$ cat config.mk
export PLATFORM = ihp-sg13g2
export DESIGN_NAME = bus_xfer_ctrl
export DESIGN_NICKNAME = d
export VERILOG_FILES = /design/src/rtl/bus_ctrl_pkg.sv /design/src/rtl/rr_arb2.sv /design/src/rtl/bus_xfer_ctrl.sv
export SDC_FILE = /design/constraint.sdc
export NUM_CORES = 1
export LEC_CHECK = 0
export BUFFER_PORTS_ARGS = -buffer_cell sg13g2_buf_2
export CAP_MARGIN = 0
export CORE_AREA = 20 20 85 88
export CTS_BUF_LIST = sg13g2_buf_8
export DETAILED_ROUTE_END_ITERATION = 10
export DIE_AREA = 0 0 105 108
export GPL_ROUTABILITY_DRIVEN = 0
export PLACE_DENSITY = 0.72
export SLEW_MARGIN = 5
export SYNTH_ARGS = -nofsm -noshare
export SYNTH_HDL_FRONTEND = slang
export SYNTH_SLANG_ARGS = --single-unit
$ cat constraint.sdc
create_clock -name clk -period 1 [get_ports clk]
set_input_delay 0.1 -clock clk [delete_from_list [all_inputs] [get_ports clk]]
set_output_delay 0.1 -clock clk [all_outputs]
set_load 0.005 [all_outputs]
$ cat src/rtl/bus_ctrl_pkg.sv
// Shared types and constants for the register-to-register bus transfer controller.
package bus_ctrl_pkg;

    localparam int unsigned NUM_REQ = 2;
    localparam int unsigned NUM_REG = 4;
    localparam int unsigned IDX_W   = 2;

    // Register file indices on the shared 8-bit bus
    localparam logic [IDX_W-1:0] REG_A   = IDX_W'(0);
    localparam logic [IDX_W-1:0] REG_B   = IDX_W'(1);
    localparam logic [IDX_W-1:0] REG_IR  = IDX_W'(2);
    localparam logic [IDX_W-1:0] REG_OUT = IDX_W'(3);

    typedef enum logic [1:0] {
        ST_IDLE   = 2'd0,
        ST_DRIVE  = 2'd1,
        ST_LATCH  = 2'd2,
        ST_FINISH = 2'd3
    } state_e;

    // Source/destination pair latched at grant time
    typedef struct packed {
        logic [IDX_W-1:0] src;
        logic [IDX_W-1:0] dst;
    } xfer_t;

    // One-hot select for a register index
    function automatic logic [NUM_REG-1:0] reg_onehot(input logic [IDX_W-1:0] idx);
        return NUM_REG'(1) << idx;
    endfunction

endpackage

$ cat src/rtl/rr_arb2.sv
// Two-way round-robin arbiter: ptr_i names the requester favoured on a tie.
module rr_arb2
    import bus_ctrl_pkg::*;
(
    input  logic [NUM_REQ-1:0] req_i,
    input  logic               ptr_i,
    output logic [NUM_REQ-1:0] gnt_c
);

    // Lone requester always wins; both active resolves to the pointer
    always_comb begin
        gnt_c = '0;
        if (req_i[0] && req_i[1]) begin
            gnt_c = ptr_i ? 2'b10 : 2'b01;
        end else if (req_i[0]) begin
            gnt_c = 2'b01;
        end else if (req_i[1]) begin
            gnt_c = 2'b10;
        end
    end

endmodule

$ cat src/rtl/bus_xfer_ctrl.sv
// Sequences one register-to-register copy over a shared bus per grant:
// drive source for a settle cycle, strobe destination, then signal done.
module bus_xfer_ctrl
    import bus_ctrl_pkg::*;
(
    input  logic                clk,
    input  logic                rst_n,
    input  logic [NUM_REQ-1:0]  req,
    input  logic [IDX_W-1:0]    src0,
    input  logic [IDX_W-1:0]    dst0,
    input  logic [IDX_W-1:0]    src1,
    input  logic [IDX_W-1:0]    dst1,
    output logic [NUM_REG-1:0]  reg_enable,
    output logic [NUM_REG-1:0]  reg_load,
    output logic [NUM_REQ-1:0]  grant,
    output logic [NUM_REQ-1:0]  done,
    output logic                err,
    output logic                busy
);

    state_e              state_q, state_d;
    xfer_t               xfer_q, xfer_d;
    logic [NUM_REQ-1:0]  grant_q, grant_d;
    logic                ptr_q, ptr_d;
    logic [NUM_REG-1:0]  reg_enable_q, reg_enable_d;
    logic [NUM_REG-1:0]  reg_load_q, reg_load_d;
    logic [NUM_REQ-1:0]  done_q, done_d;
    logic                err_q, err_d;
    logic                busy_q, busy_d;
    logic [NUM_REQ-1:0]  arb_gnt;

    rr_arb2 u_arb (
        .req_i (req),
        .ptr_i (ptr_q),
        .gnt_c (arb_gnt)
    );

    // Next state plus output decode from the upcoming state, so outputs register in step with it
    always_comb begin
        state_d      = state_q;
        xfer_d       = xfer_q;
        grant_d      = grant_q;
        ptr_d        = ptr_q;
        reg_enable_d = '0;
        reg_load_d   = '0;
        done_d       = '0;
        err_d        = 1'b0;

        case (state_q)
            ST_IDLE: begin
                if (|req) begin
                    state_d = ST_DRIVE;
                    grant_d = arb_gnt;
                    // Next tie goes to whoever did not just win
                    ptr_d   = arb_gnt[0];
                    if (arb_gnt[1]) begin
                        xfer_d.src = src1;
                        xfer_d.dst = dst1;
                    end else begin
                        xfer_d.src = src0;
                        xfer_d.dst = dst0;
                    end
                end
            end
            ST_DRIVE:  state_d = ST_LATCH;
            ST_LATCH:  state_d = ST_FINISH;
            ST_FINISH: begin
                state_d = ST_IDLE;
                grant_d = '0;
            end
            default: begin
                state_d = ST_IDLE;
                grant_d = '0;
            end
        endcase

        busy_d = (state_d != ST_IDLE);

        case (state_d)
            ST_DRIVE: begin
                reg_enable_d = reg_onehot(xfer_d.src);
            end
            ST_LATCH: begin
                reg_enable_d = reg_onehot(xfer_d.src);
                // Self-copy is illegal: keep the strobe off
                if (xfer_d.src != xfer_d.dst) begin
                    reg_load_d = reg_onehot(xfer_d.dst);
                end
            end
            ST_FINISH: begin
                done_d = grant_d;
                err_d  = (xfer_d.src == xfer_d.dst);
            end
            default: begin
            end
        endcase
    end

    // State, latched transfer and registered outputs; reset aborts any transfer in flight
    always_ff @(posedge clk) begin
        if (!rst_n) begin
            state_q      <= ST_IDLE;
            xfer_q       <= '0;
            grant_q      <= '0;
            ptr_q        <= 1'b0;
            reg_enable_q <= '0;
            reg_load_q   <= '0;
            done_q       <= '0;
            err_q        <= 1'b0;
            busy_q       <= 1'b0;
        end else begin
            state_q      <= state_d;
            xfer_q       <= xfer_d;
            grant_q      <= grant_d;
            ptr_q        <= ptr_d;
            reg_enable_q <= reg_enable_d;
            reg_load_q   <= reg_load_d;
            done_q       <= done_d;
            err_q        <= err_d;
            busy_q       <= busy_d;
        end
    end

    assign reg_enable = reg_enable_q;
    assign reg_load   = reg_load_q;
    assign grant      = grant_q;
    assign done       = done_q;
    assign err        = err_q;
    assign busy       = busy_q;

endmodule

== Word level (Yosys, flattened, before mapping) ==
Cells that the tools add are included.

* Equal/unequal tests: 8
* Shift-type cells: 2
* Multiplexer cells: 11
* Reductions and logical operators: 9

{| class="wikitable"
|+ Operators by type and width
! cell !! count
|-
| 2-bit 2-to-1 mux || 6
|-
| 4-bit 2-to-1 mux || 3
|-
| 2-bit equality test, second input constant || 4
|-
| 2-bit one-hot mux with 4 select lines || 1
|-
| 1-bit by 2-bit left shift with 4-bit output, first input constant || 2
|-
| 2-bit AND reduction || 3
|-
| 2-bit by 1-bit equality test with 1-bit output, second input constant || 2
|-
| 2-bit one-hot mux with 2 select lines || 1
|-
| 2-bit OR reduction || 2
|-
| 3-bit AND reduction || 1
|-
| 2-bit equality test || 1
|-
| 2-bit zero test || 1
|-
| 2-bit != test || 1
|-
| 2-bit nonzero test || 1
|-
| 1-bit logical AND || 1
|}

* Flip-flop bits (word level): 21
* Output and inout port bits: 14
* Word-level logic and storage cells: 40

== Logic depth before layout (Yosys ltp) ==
Gate-level depths: netlist of the first run.

* Depth after elaboration: 8
* Gate-level depth with buffers: 7

== Hierarchy ==
A second synthesis of the first run with hierarchy kept.

* Cells, all modules: 91
* Area total of the unflattened synthesis: 1,740.0 um2

{| class="wikitable"
|+ Modules (own cells, without submodules)
! module !! times used !! cells an instance !! area each (um2)
|-
| bus_xfer_ctrl || 1 || 87 || 1,707.3
|-
| rr_arb2 || 1 || 4 || 32.7
|}

== Worst setup path before layout of the first run ==
OpenSTA, ideal clock, no wires.

* Kind: register to register
* Start point: reg state_q[1]
* End point: reg reg_load_q[1], in the netlist reg_load[1]
* Library setup time: 0.140 ns
* Data arrival time: 0.864 ns
* Data required time: 0.860 ns
* Setup slack: -0.005 ns
* Stages on the path, launching flop included: 8
* Path buffers: 2
* Period minus slack after synthesis: 1.005 ns
* Cell sequence: dfrbpq_1 > buf_16 > or2_2 > a221oi_1 > a22oi_1 > buf_2 > nor2b_1 > nor4_1

* Word-level cells in the longest chain between the ends: 4
* Elaborated cells on any way between the ends: 11

{| class="wikitable"
|+ Ends and longest elaborated chain
! item !! RTL line !! RTL
|-
| start: declaration || bus_xfer_ctrl.sv:21 || <nowiki>state_e state_q, state_d;</nowiki>
|-
| start signal: assignment || bus_xfer_ctrl.sv:112 || <nowiki>state_q <= state_d;</nowiki>
|-
| 2-bit equality test, or another cell as far along || bus_xfer_ctrl.sv:49 || <nowiki>case (state_q)</nowiki>
|-
| 2-bit one-hot mux with 4 select lines / 4-bit 2-to-1 mux (equally long branches) || bus_xfer_ctrl.sv:49 ||
|-
| 2-bit equality test / 2-bit != test (equally long branches) || bus_xfer_ctrl.sv:79, bus_xfer_ctrl.sv:86 ||
|-
| 3-bit AND reduction (no line) || -- ||
|-
| end signal: assignment || bus_xfer_ctrl.sv:117 || <nowiki>reg_load_q <= reg_load_d;</nowiki>
|-
| end: declaration || bus_xfer_ctrl.sv:26 || <nowiki>logic [NUM_REG-1:0] reg_load_q, reg_load_d;</nowiki>
|}

Several ways; a longest one is shown, not always the timed one.
A chain may end at the register's enable or synchronous reset.

== Final worst setup path of the first run ==
* Start point: reg ptr_q
* End point: reg reg_load_q[2], in the netlist reg_load[2]

* Word-level cells in the longest chain between the ends: 7
* Elaborated cells on any way between the ends: 8

{| class="wikitable"
|+ Ends and longest elaborated chain
! item !! RTL line !! RTL
|-
| start: declaration || bus_xfer_ctrl.sv:24 || <nowiki>logic ptr_q, ptr_d;</nowiki>
|-
| start signal: assignment || bus_xfer_ctrl.sv:115 || <nowiki>ptr_q <= ptr_d;</nowiki>
|-
| 2-bit 2-to-1 mux (*) || rr_arb2.sv:14 || <nowiki>gnt_c = ptr_i ? 2'b10 : 2'b01;</nowiki>
|-
| 2-bit 2-to-1 mux (*) || rr_arb2.sv:13 || <nowiki>if (req_i[0] && req_i[1]) begin</nowiki>
|-
| 4-bit 2-to-1 mux (*) || bus_xfer_ctrl.sv:56 || <nowiki>if (arb_gnt[1]) begin</nowiki>
|-
| 4-bit 2-to-1 mux (*) || bus_xfer_ctrl.sv:51 || <nowiki>if (|req) begin</nowiki>
|-
| 4-bit 2-to-1 mux (*) || bus_xfer_ctrl.sv:49 ||
|-
| 2-bit != test || bus_xfer_ctrl.sv:86 || <nowiki>if (xfer_d.src != xfer_d.dst) begin</nowiki>
|-
| 3-bit AND reduction (no line) || -- ||
|}

Every way passes the cells marked *; elsewhere a longest branch is shown, timed or not.

==> results.env, run 1 <==
ANTENNA_VIOLATING_NETS_POST_ROUTE=0
DETAIL_ROUTE.VIAS_PER_CELL=5.19
MAXSLEWHEADROOM=0.901
SYNTH_SEQ_AREA_SHARE=0.555
TOP_AREA_CELL_TYPE_SHARE_OF_THE_NETLIST_AREA=0.555
ALL_LAYER_GLOBAL_ROUTING_USAGE=0.0461
FIN_CRIT_SH=1.01
NETLIST_TOP_CELLS_COUNT='sg13g2_dfrbpq_1 (21), sg13g2_and2_1 (10), sg13g2_inv_1 (10)'
REMAINING_DRC_ERRORS=0
WORST_IR_DROP_VDD_mV=4.11
GLOBALROUTE.TOTALOVERFLOW=0
DIODES=0
DRT_PRE_ANTENNA_ITERS=4
PLACE_HPWL_UM=2850
PRE_CTS_SLACK_PS=-39.6
CTS-BUFFERS-INSERTED=5
WL_METAL4_UM=143
AVGSYNTHCELLAREA_UM2=17.6
REQUIRED_PS=1020
RSZ_0062_RAISED_AFTER_GLOBAL_ROUTING='true'
SYNTH_TOP_CELLS_BY_AREA='sg13g2_dfrbpq_1 (56%), sg13g2_and2_1 (4.9%), sg13g2_o21ai_1 (3.4%), sg13g2_a221oi_1 (3.1%), sg13g2_nor2_1 (3.1%)'
BUFFER_PORTS.INSERTED=25
POSTLAYOUTSETUPSLACKWORST_PS=-8.35
GRT_PASS1_VIAS=889
CP_SLOWEST_STAGE_DELAY_PS=190
POWER.LEAKAGE_uW=0.118
FINAL_MAX_SLEW_VIOL_COUNT=0
SYNTH_MUX_AREA_FRAC=0
DETAILROUTE.WIRELENGTH.METAL3_UM=1500
MAX_FANOUT_VIOLATION_COUNT=0
SYNTH_XOR_XNOR_AREA_SHARE=0.0157
ROWS=17
GRT_ANTENNA_BEFORE_REPAIR=0
TRITONCTS_CLOCK_TREE='done'
HTREE_LEVELS=2
DRT_ITER0_MARKERS=62
WORST-PATH-BUF-INV=2
DIE_OUTLINE_AREA_UM2=11300
SYNTHDISTINCTLIBCELLS=26
NUM_TAP_CELLS=0
SYNTH-COMPOUND-AREA-SHARE=0.115
ENDPOINT_KIND='register'
ROUTED_WIRELENGTH_UM=3580
CRIT_TYPE='register to register'
LARGEST_DRIVER_FANOUT_ON_THE_CRITICAL_PATH=4
SYNTH_SIMPLE_GATE_AREA_SHARE=0.231
CTS_BUFFER_DEPTH=2
START_UTIL=0.445
CRIT_PATH_CELL_TRACE='nand2b_2 -> a221oi_1 -> a22oi_1 -> buf_2 -> buf_2 -> nor2b_1 -> nor2_1'
CRITICAL-PATH-TOP-DELAY-FAMILY='compound AO/OA/AOI/OAI gates'
HOLD_BUFFERS=0
CTSROOTBUFFERMASTER='sg13g2_buf_8'
SYNTHTOLAYOUTAREAGROWTH_PCT=32.7
WORSTSETUPSTARTPOINTTYPE='register'
MIN_PERIOD_PS=1010
CLK_PIN_SLEW_WORST_PATHS_PS=30
SYNTH_AREA_LEADER_CELL='sg13g2_dfrbpq_1'
ROUTED.TOP_LAYER='Metal4'
SYNTH_COMB_AREA_LEADER='simple AND/OR/NAND/NOR gates'
GRT_PASS1_WL_UM=5630
FIN_WORST_SKEW_PS=2.51
IO_PINS=26
TRITONCTS_NUM_SINKS=21
MAPPED_CELLS=105
FINAL-SETUP-VIOL-COUNT=1
MAXIMUM_CAPACITANCE_VIOLATIONS=0
ROUTE.DETAILED.WL_PER_INST_UM=20.8
NETLIST_AREA_UM2=1850
CP.ARRIVAL_PS=1030
SYNTH_SEQ_CELLS=21
NET_COUNT_OF_THE_FINISHED_LAYOUT=183
POST_ROUTE_CELLS_DRIVE_ABOVE_1_SHARE=0.267
FINAL.SETUP.TNS_PS=-8.35
OUTCOME='finished, violations left'
WL_METAL2_UM=1930
CORE_UM2=4160
SYNTH-WARNING-COUNT=1
MAX_SLEW.WORST_PIN.SLEW_PS=248
CRIT_PATH_FREQUENT_CELL='sg13g2_buf_2'
FINAL-HOLD-VIOLATION-COUNT=0
ACHIEVABLE-FREQUENCY_MHz=992
WORSTSKEWPAIRLATENCY_PS=140
DIE_SPAN_X_UM=105
SYNTH_FF_TYPE='sg13g2_dfrbpq_1'
DIE_H_UM=108
CRITPATHSLOWESTCELL='sg13g2_dfrbpq_2'
LEADING_CELL_TYPE_BY_NUMBER_OF_INSTANCES_AFTER_SYNTHESIS='sg13g2_dfrbpq_1'
DR_TOTAL_VIAS=892
GRT_START_MAX_NET_PINS=9
P_PER_AREA_nW_PER_UM2=917
VIOLATIONS_IN_THE_FINAL_REPORTS='setup timing'
MIN_PATH_TYPE='primary input to register'
## power breakdown
group	switching, uW	total, uW	internal, uW
Clock	213	591	377
Sequential	30.8	1280	1250
Combinational	205	385	179
Total	449	2260	1810
## flip-flops by register name (all words and copies together), names as in the netlist
register and flops:
reg_load 4, busy 1, err 1, ptr_q 1, grant 2, done 2
state_q 2, reg_enable 4, xfer_q 4
## routing by layer
metal / up-vias / global-route usage
Metal1: 491 / -
Metal3: 24 / 0.0719
Metal2: 377 / 0.116
Metal5: - / 0
Metal4: 0 / 0.00125
## stage by stage
stage	hold WS (ps)	total power (uW)	cell area, um2	util	cells
finish	133	2260	2460	0.590	172
global route	125	2360	2460	0.590	172
CTS	123	2230	2400	0.576	168
detailed placement	274	1630	2240	0.539	158
global placement	273	1610	2240	0.539	158
floorplan	218	1510	2000	-	125
## cells by family after synthesis
family / Yosys count
buffers and inverters: 15
other: 1
DFF: 21
AOI/OAI and AO/OA: 20
and+or+nand+nor: 46
xor gates and xnor gates: 2
## area by class of cell
cell class,instances,area [um2]
Clock buffer,5,118
Clock inverter,3,16.3
Fill cell,238,1710
Inverter,11,65.3
Multi-Input combinational cell,68,693
Sequential cell,21,1030
Tie cell,21,152
Timing Repair Buffer,43,379
## worst paths after layout
kind,startpoint,end,slack [ps],cells after the start
worst max-delay path,ptr_q,reg_load[2],-8,7
worst min-delay path,rst_n,xfer_q[2],130,2
worst max register to register,ptr_q,reg_load[2],-8,7
worst min register to register,grant[1],done[1],310,1
## placed cells by master (no fill, tap or decap)
cell type / instances
sg13g2_nor4_2: 2
sg13g2_nor2_2: 3
sg13g2_a22oi_1: 5
sg13g2_nand2_2: 1
sg13g2_or2_2: 1
sg13g2_nor3_1: 2
sg13g2_inv_1: 13
sg13g2_nand2_1: 4
sg13g2_a221oi_1: 4
sg13g2_a21oi_1: 4
sg13g2_nor2_1: 7
sg13g2_dfrbpq_1: 18
sg13g2_and3_1: 3
sg13g2_dfrbpq_2: 3
sg13g2_buf_1: 14
sg13g2_tiehi: 21
sg13g2_and2_1: 10
sg13g2_nand3_1: 5
sg13g2_o21ai_1: 7
sg13g2_nand2b_2: 1
sg13g2_inv_4: 1
sg13g2_buf_8: 6
sg13g2_nand4_1: 2
sg13g2_xnor2_1: 2
sg13g2_nor2b_1: 5
sg13g2_buf_2: 28
## timing repair
action / 4_1_cts / 5_1_grt
setup buffers: 2 / 5
resized for setup: 1 / 8
cloned: 0 / 0
pin swaps: 2 / 8
setup endpoints to repair: 6 / 10
Power figures use the tool's default switching activity.
==> inputs of run 2 (changes only) <==
Settings changed: CTS_BUF_LIST sg13g2_buf_8 to not set, GPL_ROUTABILITY_DRIVEN 0 to not set.
==> results.env, run 2 (synthesis gave the netlist of run 1 again) <==
CRIT_TYPE='register to register'
GP_ROUTABILITY_CONGESTION=0.529
SYNTHTOLAYOUTAREAGROWTH_PCT=28.8
PLACE_HPWL_UM=2850  # unchanged
REMAINING_DRC_ERRORS=0  # unchanged
ROWS=17  # unchanged
GRT_ANTENNA_BEFORE_REPAIR=0  # unchanged
DIE_H_UM=108  # unchanged
GRT_START_MAX_NET_PINS=9  # unchanged
GRT_PASS1_WL_UM=5660  # +0.52%
CRIT_PATH_CELL_TRACE='nand2b_2 -> a221oi_1 -> a22oi_1 -> buf_2 -> buf_2 -> nor2b_1 -> nor2_1'
POST-LAYOUT-TOTAL-POWER_uW=1950  # -14%
START_UTIL=0.445  # unchanged
ENDPOINT_KIND='register'
POST_ROUTE_CELLS_DRIVE_ABOVE_1_SHARE=0.267  # unchanged
NET_COUNT_OF_THE_FINISHED_LAYOUT=183  # unchanged
ALL_LAYER_GLOBAL_ROUTING_USAGE=0.0466  # +0.000457
P_INT_uW=1530  # -15%
ROUTE.DETAILED.WL_PER_INST_UM=21.2  # +2.1%
DETAIL_ROUTE.VIAS_PER_CELL=5.16  # -0.45%
CORE_UM2=4160  # unchanged
MIN_PATH_TYPE='primary input to register'
GRT_USE_METAL2=0.120  # +0.00416
REQUIRED_PS=1090  # +70 ps
NUM_TAP_CELLS=0  # unchanged
ACHIEVABLE-FREQUENCY_MHz=972  # -2.0%
NETSWITCHINGFRACTION=0.216  # +0.0168
CTSROOTBUFFERMASTER='sg13g2_buf_2'
TRITONCTS_CLOCK_TREE='done'
OUTCOME='finished, violations left'
BUFFER_PORTS.INSERTED=25  # unchanged
P_SW_uW=421  # -6.4%
MAX_FANOUT_VIOLATION_COUNT=0  # unchanged
FINAL-HOLD-VIOLATION-COUNT=0  # unchanged
ANTENNA_VIOLATING_NETS_POST_ROUTE=0  # unchanged
MAXIMUM_CAPACITANCE_VIOLATIONS=0  # unchanged
DRT_ITER0_MARKERS=77  # +24%
FINAL.SETUP.TNS_PS=-53.3  # -44.9 ps
DIE_OUTLINE_AREA_UM2=11300  # unchanged
FIN_WORST_SKEW_PS=6.98  # +4.47 ps
POWER.LEAKAGE_uW=0.120  # +1.5%
MAX_SLEW.WORST_PIN.SLEW_PS=218  # -29.4 ps
TRITONCTS_NUM_SINKS=21  # unchanged
WORST-PATH-BUF-INV=2  # unchanged
PWR-SHARE-COMB=0.200  # +0.030
LARGEST_DRIVER_FANOUT_ON_THE_CRITICAL_PATH=4  # unchanged
HOLD_BUFFERS=0  # unchanged
DIE_SPAN_X_UM=105  # unchanged
MIN_PERIOD_PS=1030  # +20.5 ps
FINAL-SETUP-VIOL-COUNT=3  # +2
WORST_IR_DROP_VDD_mV=3.80  # -7.6%
HTREE_LEVELS=2  # unchanged
CRIT_PATH_FREQUENT_CELL='sg13g2_buf_2'
GR-MAX-USAGE-LAYER='Metal2'
DR_TOTAL_VIAS=888  # -0.45%
FINAL_MAX_SLEW_VIOL_COUNT=0  # unchanged
FIN_CRIT_SH=1.03  # +0.0205
P_PER_AREA_nW_PER_UM2=816  # -11%
VIOLATIONS_IN_THE_FINAL_REPORTS='setup timing'
CLK_PIN_SLEW_WORST_PATHS_PS=70  # +40 ps
CP.ARRIVAL_PS=1120  # +90 ps
CRITPATHSLOWESTCELL='sg13g2_dfrbpq_2'
CTS-BUFFERS-INSERTED=5  # unchanged
GLOBALROUTE.TOTALOVERFLOW=0  # unchanged
CP_SLOWEST_STAGE_DELAY_PS=200  # about the same
WORSTSETUPSTARTPOINTTYPE='register'
FINISH.CELL_COUNT_WITHOUT_FILLERS=172  # unchanged
MOST-COMMON-LAYOUT-CELLS='sg13g2_buf_2 (33), sg13g2_tiehi (21), sg13g2_dfrbpq_1 (18)'
DRT_PRE_ANTENNA_ITERS=4  # unchanged
GRT_PASS1_VIAS=894  # +0.56%
MAXSLEWHEADROOM=0.913  # +0.0117
SEQ_POWER_SHARE=0.651  # +0.083
CLOCK_NETWORK_FRACTION_OF_DESIGN_POWER=0.149  # -0.113
IO_PINS=26  # unchanged
MOSTFREQUENTLAYOUTCELL='sg13g2_buf_2'
GRT_UTIL_METAL4=0  # -0.00125
RSZ_0062_RAISED_AFTER_GLOBAL_ROUTING='true'
ROUTED_WIRELENGTH_UM=3650  # +2.1%
DIODES=0  # unchanged
POSTLAYOUTSETUPSLACKWORST_PS=-28.9  # -20.5 ps
WORSTSKEWPAIRLATENCY_PS=190  # +50 ps
WORST-R2R-SETUP-SLACK_PS=-30  # -20 ps
GRT.METAL3_USAGE=0.0712  # -0.000648
CTS_BUFFER_DEPTH=2  # unchanged
DPL.CELL_COUNT=158  # unchanged
CRITICAL-PATH-TOP-DELAY-FAMILY='compound AO/OA/AOI/OAI gates'
-- run 2: layout make-up --
| class | count | area (um2) |
|---|---|---|
| clock buffer | 5 | 45.4 |
| clock inverter | 3 | 16.3 |
| fill | 241 | 1780 |
| inverter | 11 | 65.3 |
| multi-input combinational | 68 | 693 |
| sequential | 21 | 1030 |
| tie | 21 | 152 |
| timing repair buffer | 43 | 379 |
-- run 2: what timing repair did --
item / CTS / global route
endpoints found under the setup margin: 7 / 15
setup buffers: 2 / 4
resized for setup: 2 / 7
pin swaps: 2 / 2
-- run 2: final timing paths --
kind         startpoint     endpoint  cells after the start
max               ptr_q  reg_load[2]                      7
min               rst_n    xfer_q[2]                      2
max reg2reg       ptr_q  reg_load[2]                      7
min reg2reg    grant[1]      done[1]                      1
-- run 2: worst reg2reg max path, stage by stage, from the launching register on --
cell,delay [ps]
sg13g2_dfrbpq_2,200
sg13g2_nand2b_2,130
sg13g2_a221oi_1,140
sg13g2_a22oi_1,140
sg13g2_buf_2,130
sg13g2_buf_2,90
sg13g2_nor2b_1,60
sg13g2_nor2_1,40
-- run 2: through the flow --
stage | setup slack, ps | instance area [um2] | utilization | hold WS [ps]
3_3_place_gp | 21.7 | 2240 | 0.539 | 273
4_1_cts | -10.8 | 2330 | 0.559 | 60.7
5_1_grt | -104 | 2390 | 0.573 | 46.0
2_1_floorplan | 1.43 | 2000 | - | 218
3_5_place_dp | -39.6 | 2240 | 0.539 | 274
6_report | -28.9 | 2390 | 0.573 | 67.3
-- run 2: layer usage --
metal	vias up	wire length, um
Metal1	485	-
Metal2	378	2010
Metal3	25	1540
Metal4	0	103
Metal5	-	0
-- run 2: power groups by stage --
stage | Clock [uW] | Combinational [uW] | Sequential, uW
floorplan | 0 | 224 | 1280
global placement | 0 | 326 | 1280
detailed placement | 0 | 339 | 1290
CTS | 297 | 355 | 1260
global route | 339 | 432 | 1270
finish | 289 | 390 | 1270
==> inputs of run 3 (changes only) <==
Settings changed: BUFFER_PORTS_ARGS -buffer_cell sg13g2_buf_2 to not set, DONT_BUFFER_PORTS set to 1, PLACE_DENSITY 0.72 to not set.
==> results.env, run 3 (synthesis gave the netlist of run 1 again) <==
DIODES=0  # unchanged
PLACE_HPWL_UM=2740  # -3.8%
FIN_CRIT_SH=1.03  # +0.00536
DIE_SPAN_X_UM=105  # unchanged
CRIT-REG2REG-CAPTURE='reg_load[1]'
POST_ROUTE_CELLS_DRIVE_ABOVE_1_SHARE=0.162  # -0.105
OUTCOME='finished, violations left'
GRT_PASS1_VIAS=857  # -4.1%
ROUTED.TOP_LAYER='Metal4'
CRITICAL_PATH.STARTPOINT='state_q[1]'
WORST_IR_DROP_VDD_mV=6.69  # +76%
START_UTIL=0.445  # unchanged
DRT_PRE_ANTENNA_ITERS=4  # unchanged
DETAILROUTE.WIRELENGTH.METAL3_UM=1550  # +0.52%
CLOCK_NETWORK_FRACTION_OF_DESIGN_POWER=0.151  # +0.002
FINAL_MAX_SLEW_VIOL_COUNT=0  # unchanged
P_SW_uW=421  # about the same
REQUIRED_PS=1040  # -50 ps
R2R.WORST_PATH.CELLS=5  # -2
MAX_FANOUT_VIOLATION_COUNT=0  # unchanged
GRT_START_MAX_NET_PINS=10  # +1
TRITONCTS_CLOCK_TREE='done'
SYNTHTOLAYOUTAREAGROWTH_PCT=20.1
CTS_BUFFER_DEPTH=2  # unchanged
ROUTED_WIRELENGTH_UM=3590  # -1.6%
MAXIMUM_CAPACITANCE_VIOLATIONS=0  # unchanged
CTS-BUFFERS-INSERTED=5  # unchanged
NUM_TAP_CELLS=0  # unchanged
VIOLATIONS_IN_THE_FINAL_REPORTS='setup timing'
MAX_SLEW.WORST_PIN.SLEW_PS=212  # -6.89 ps
CRITICAL_PATH.REG2REG.STARTPOINT='state_q[1]'
PWR-SHARE-COMB=0.191  # -0.009
DPL.CELL_COUNT=136  # -14%
SEQ_POWER_SHARE=0.658  # +0.007
CORE_UM2=4160  # unchanged
FINISH.CELL_COUNT_WITHOUT_FILLERS=154  # -10%
BUFFER_PORTS.INSERTED=0  # -100%
HOLD_PATH_STARTPOINT='rst_n'
FINAL.FILL_COUNT=245  # +1.7%
RSZ_0062_RAISED_AFTER_GLOBAL_ROUTING='true'
GP_ROUTABILITY_CONGESTION=0.531  # +0.47%
ENDPOINT_KIND='register'
CLK_PIN_SLEW_WORST_PATHS_PS=70  # about the same
ALL_LAYER_GLOBAL_ROUTING_USAGE=0.0476  # +0.00101
POSTLAYOUTSETUPSLACKWORST_PS=-34.2  # -5.36 ps
REMAINING_DRC_ERRORS=0  # unchanged
WL_METAL2_UM=1910  # -5.1%
WL_METAL4_UM=141  # +37%
GLOBALROUTE.TOTALOVERFLOW=0  # unchanged
NETSWITCHINGFRACTION=0.218  # +0.00166
TRITONCTS_NUM_SINKS=21  # unchanged
P_INT_uW=1510  # -1.0%
POWER.LEAKAGE_uW=0.128  # +7.0%
MOST-COMMON-LAYOUT-CELLS='sg13g2_tiehi (21), sg13g2_dfrbpq_1 (19), sg13g2_buf_1 (18)'
FINAL_UTIL=0.534  # -0.0388
IO_PINS=26  # unchanged
MAXSLEWHEADROOM=0.916  # +0.00275
WORSTSETUPSTARTPOINTTYPE='register'
GRT_ANTENNA_BEFORE_REPAIR=0  # unchanged
ROUTE.DETAILED.WL_PER_INST_UM=23.3  # +9.9%
CRIT_TYPE='register to register'
ANTENNA_VIOLATING_NETS_POST_ROUTE=0  # unchanged
POST-LAYOUT-TOTAL-POWER_uW=1930  # -0.81%
FINAL-HOLD-VIOLATION-COUNT=0  # unchanged
WORST-R2R-SETUP-SLACK_PS=-30  # about the same
DIE_H_UM=108  # unchanged
P_PER_AREA_nW_PER_UM2=869  # +6.4%
FINAL-SETUP-VIOL-COUNT=5  # +2
ROWS=17  # unchanged
WORSTSKEWPAIRLATENCY_PS=200  # about the same
LARGEST_DRIVER_FANOUT_ON_THE_CRITICAL_PATH=5  # +1
HTREE_LEVELS=2  # unchanged
PLACE_AREA_UM2=2020  # -9.8%
DESIGN_AREA_UM2=2220  # -6.8%
FIN_WORST_SKEW_PS=9.46  # +2.49 ps
DETAIL_ROUTE.VIAS_PER_CELL=5.58  # +8.0%
NET_COUNT_OF_THE_FINISHED_LAYOUT=165  # -9.8%
MIN_PATH_TYPE='primary input to register'
DR_TOTAL_VIAS=859  # -3.3%
GRT_PASS1_WL_UM=5630  # -0.51%
ACHIEVABLE-FREQUENCY_MHz=967  # -0.52%
CTSROOTBUFFERMASTER='sg13g2_buf_2'
MIN_PERIOD_PS=1030  # +5.36 ps
MOSTFREQUENTLAYOUTCELL='sg13g2_tiehi'
DIE_OUTLINE_AREA_UM2=11300  # unchanged
CP-ENDPOINT='reg_load[1]'
DRT_ITER0_MARKERS=61  # -21%
CP.ARRIVAL_PS=1080  # -40 ps
[run 3: changes by cell type in the layout (fill, tap and decap cells not counted)]
cell / delta
sg13g2_dfrbpq_1: +1
sg13g2_nor3_1: -2
sg13g2_dlygate4sd3_1: +1
sg13g2_nor2_2: +1
sg13g2_buf_1: +4
sg13g2_buf_8: -1
sg13g2_dfrbpq_2: -1
sg13g2_buf_2: -22
sg13g2_nor2_1: -1
sg13g2_nor3_2: +2
[run 3: layer usage]
layer   track usage  up-vias
Metal4            0        0
Metal2        0.125      368
Metal1            -      453
Metal5            0        -
Metal3       0.0712       38
[run 3: worst min path at each step]
stage | to | depth (start not counted)
global route | reg_load[2] | 2
finish | reg_load[3] | 2
CTS | reg_load[2] | 2
detailed placement | xfer_q[1] | 1
global placement | xfer_q[1] | 1
floorplan | xfer_q[0] | 2
[run 3: worst max-delay path, cell delays in order (launching register included)]
cell and delay (ps):
sg13g2_dfrbpq_2 210, sg13g2_or2_2 160, sg13g2_a221oi_1 120, sg13g2_a22oi_1 120, sg13g2_nor2b_1 110, sg13g2_nor4_2 160
[run 3: power groups by stage]
stage          Sequential, uW  Combinational (uW)  Clock (uW)
2_1_floorplan            1280                 224           0
3_3_place_gp             1290                 274           0
3_5_place_dp             1290                 287           0
4_1_cts                  1270                 332         302
5_1_grt                  1280                 406         333
6_report                 1270                 368         292
[run 3: area by class of cell]
type,instances,area (um2),area share
clock inverters,3,16.3,0.00734
multi-input cells,68,711,0.320
inverters,11,65.3,0.0294
repair buffers,25,201,0.0905
tie cells,21,152,0.0685
flip-flops and latches,21,1030,0.464
clock buffers,5,45.4,0.0204
[run 3: per-stage QoR]
| step | setup TNS (ps) | hold slack, ps | setup WS, ps |
|---|---|---|---|
| global placement | 0 | 195 | 20.1 |
| global route | -906 | 7.27 | -129 |
| floorplan | 0 | 218 | 1.43 |
| detailed placement | -34.0 | 194 | -20.6 |
| finish | -109 | 13.5 | -34.2 |
| CTS | -34.9 | 3.92 | -20.1 |
[run 3: repair_timing]
action	in CTS	in global routing
resized for setup	7	8
endpoints found under the setup margin	6	14
setup buffers	7	2
hold buffers	1	0
hold endpoints to repair	5	0
pin swaps	3	7
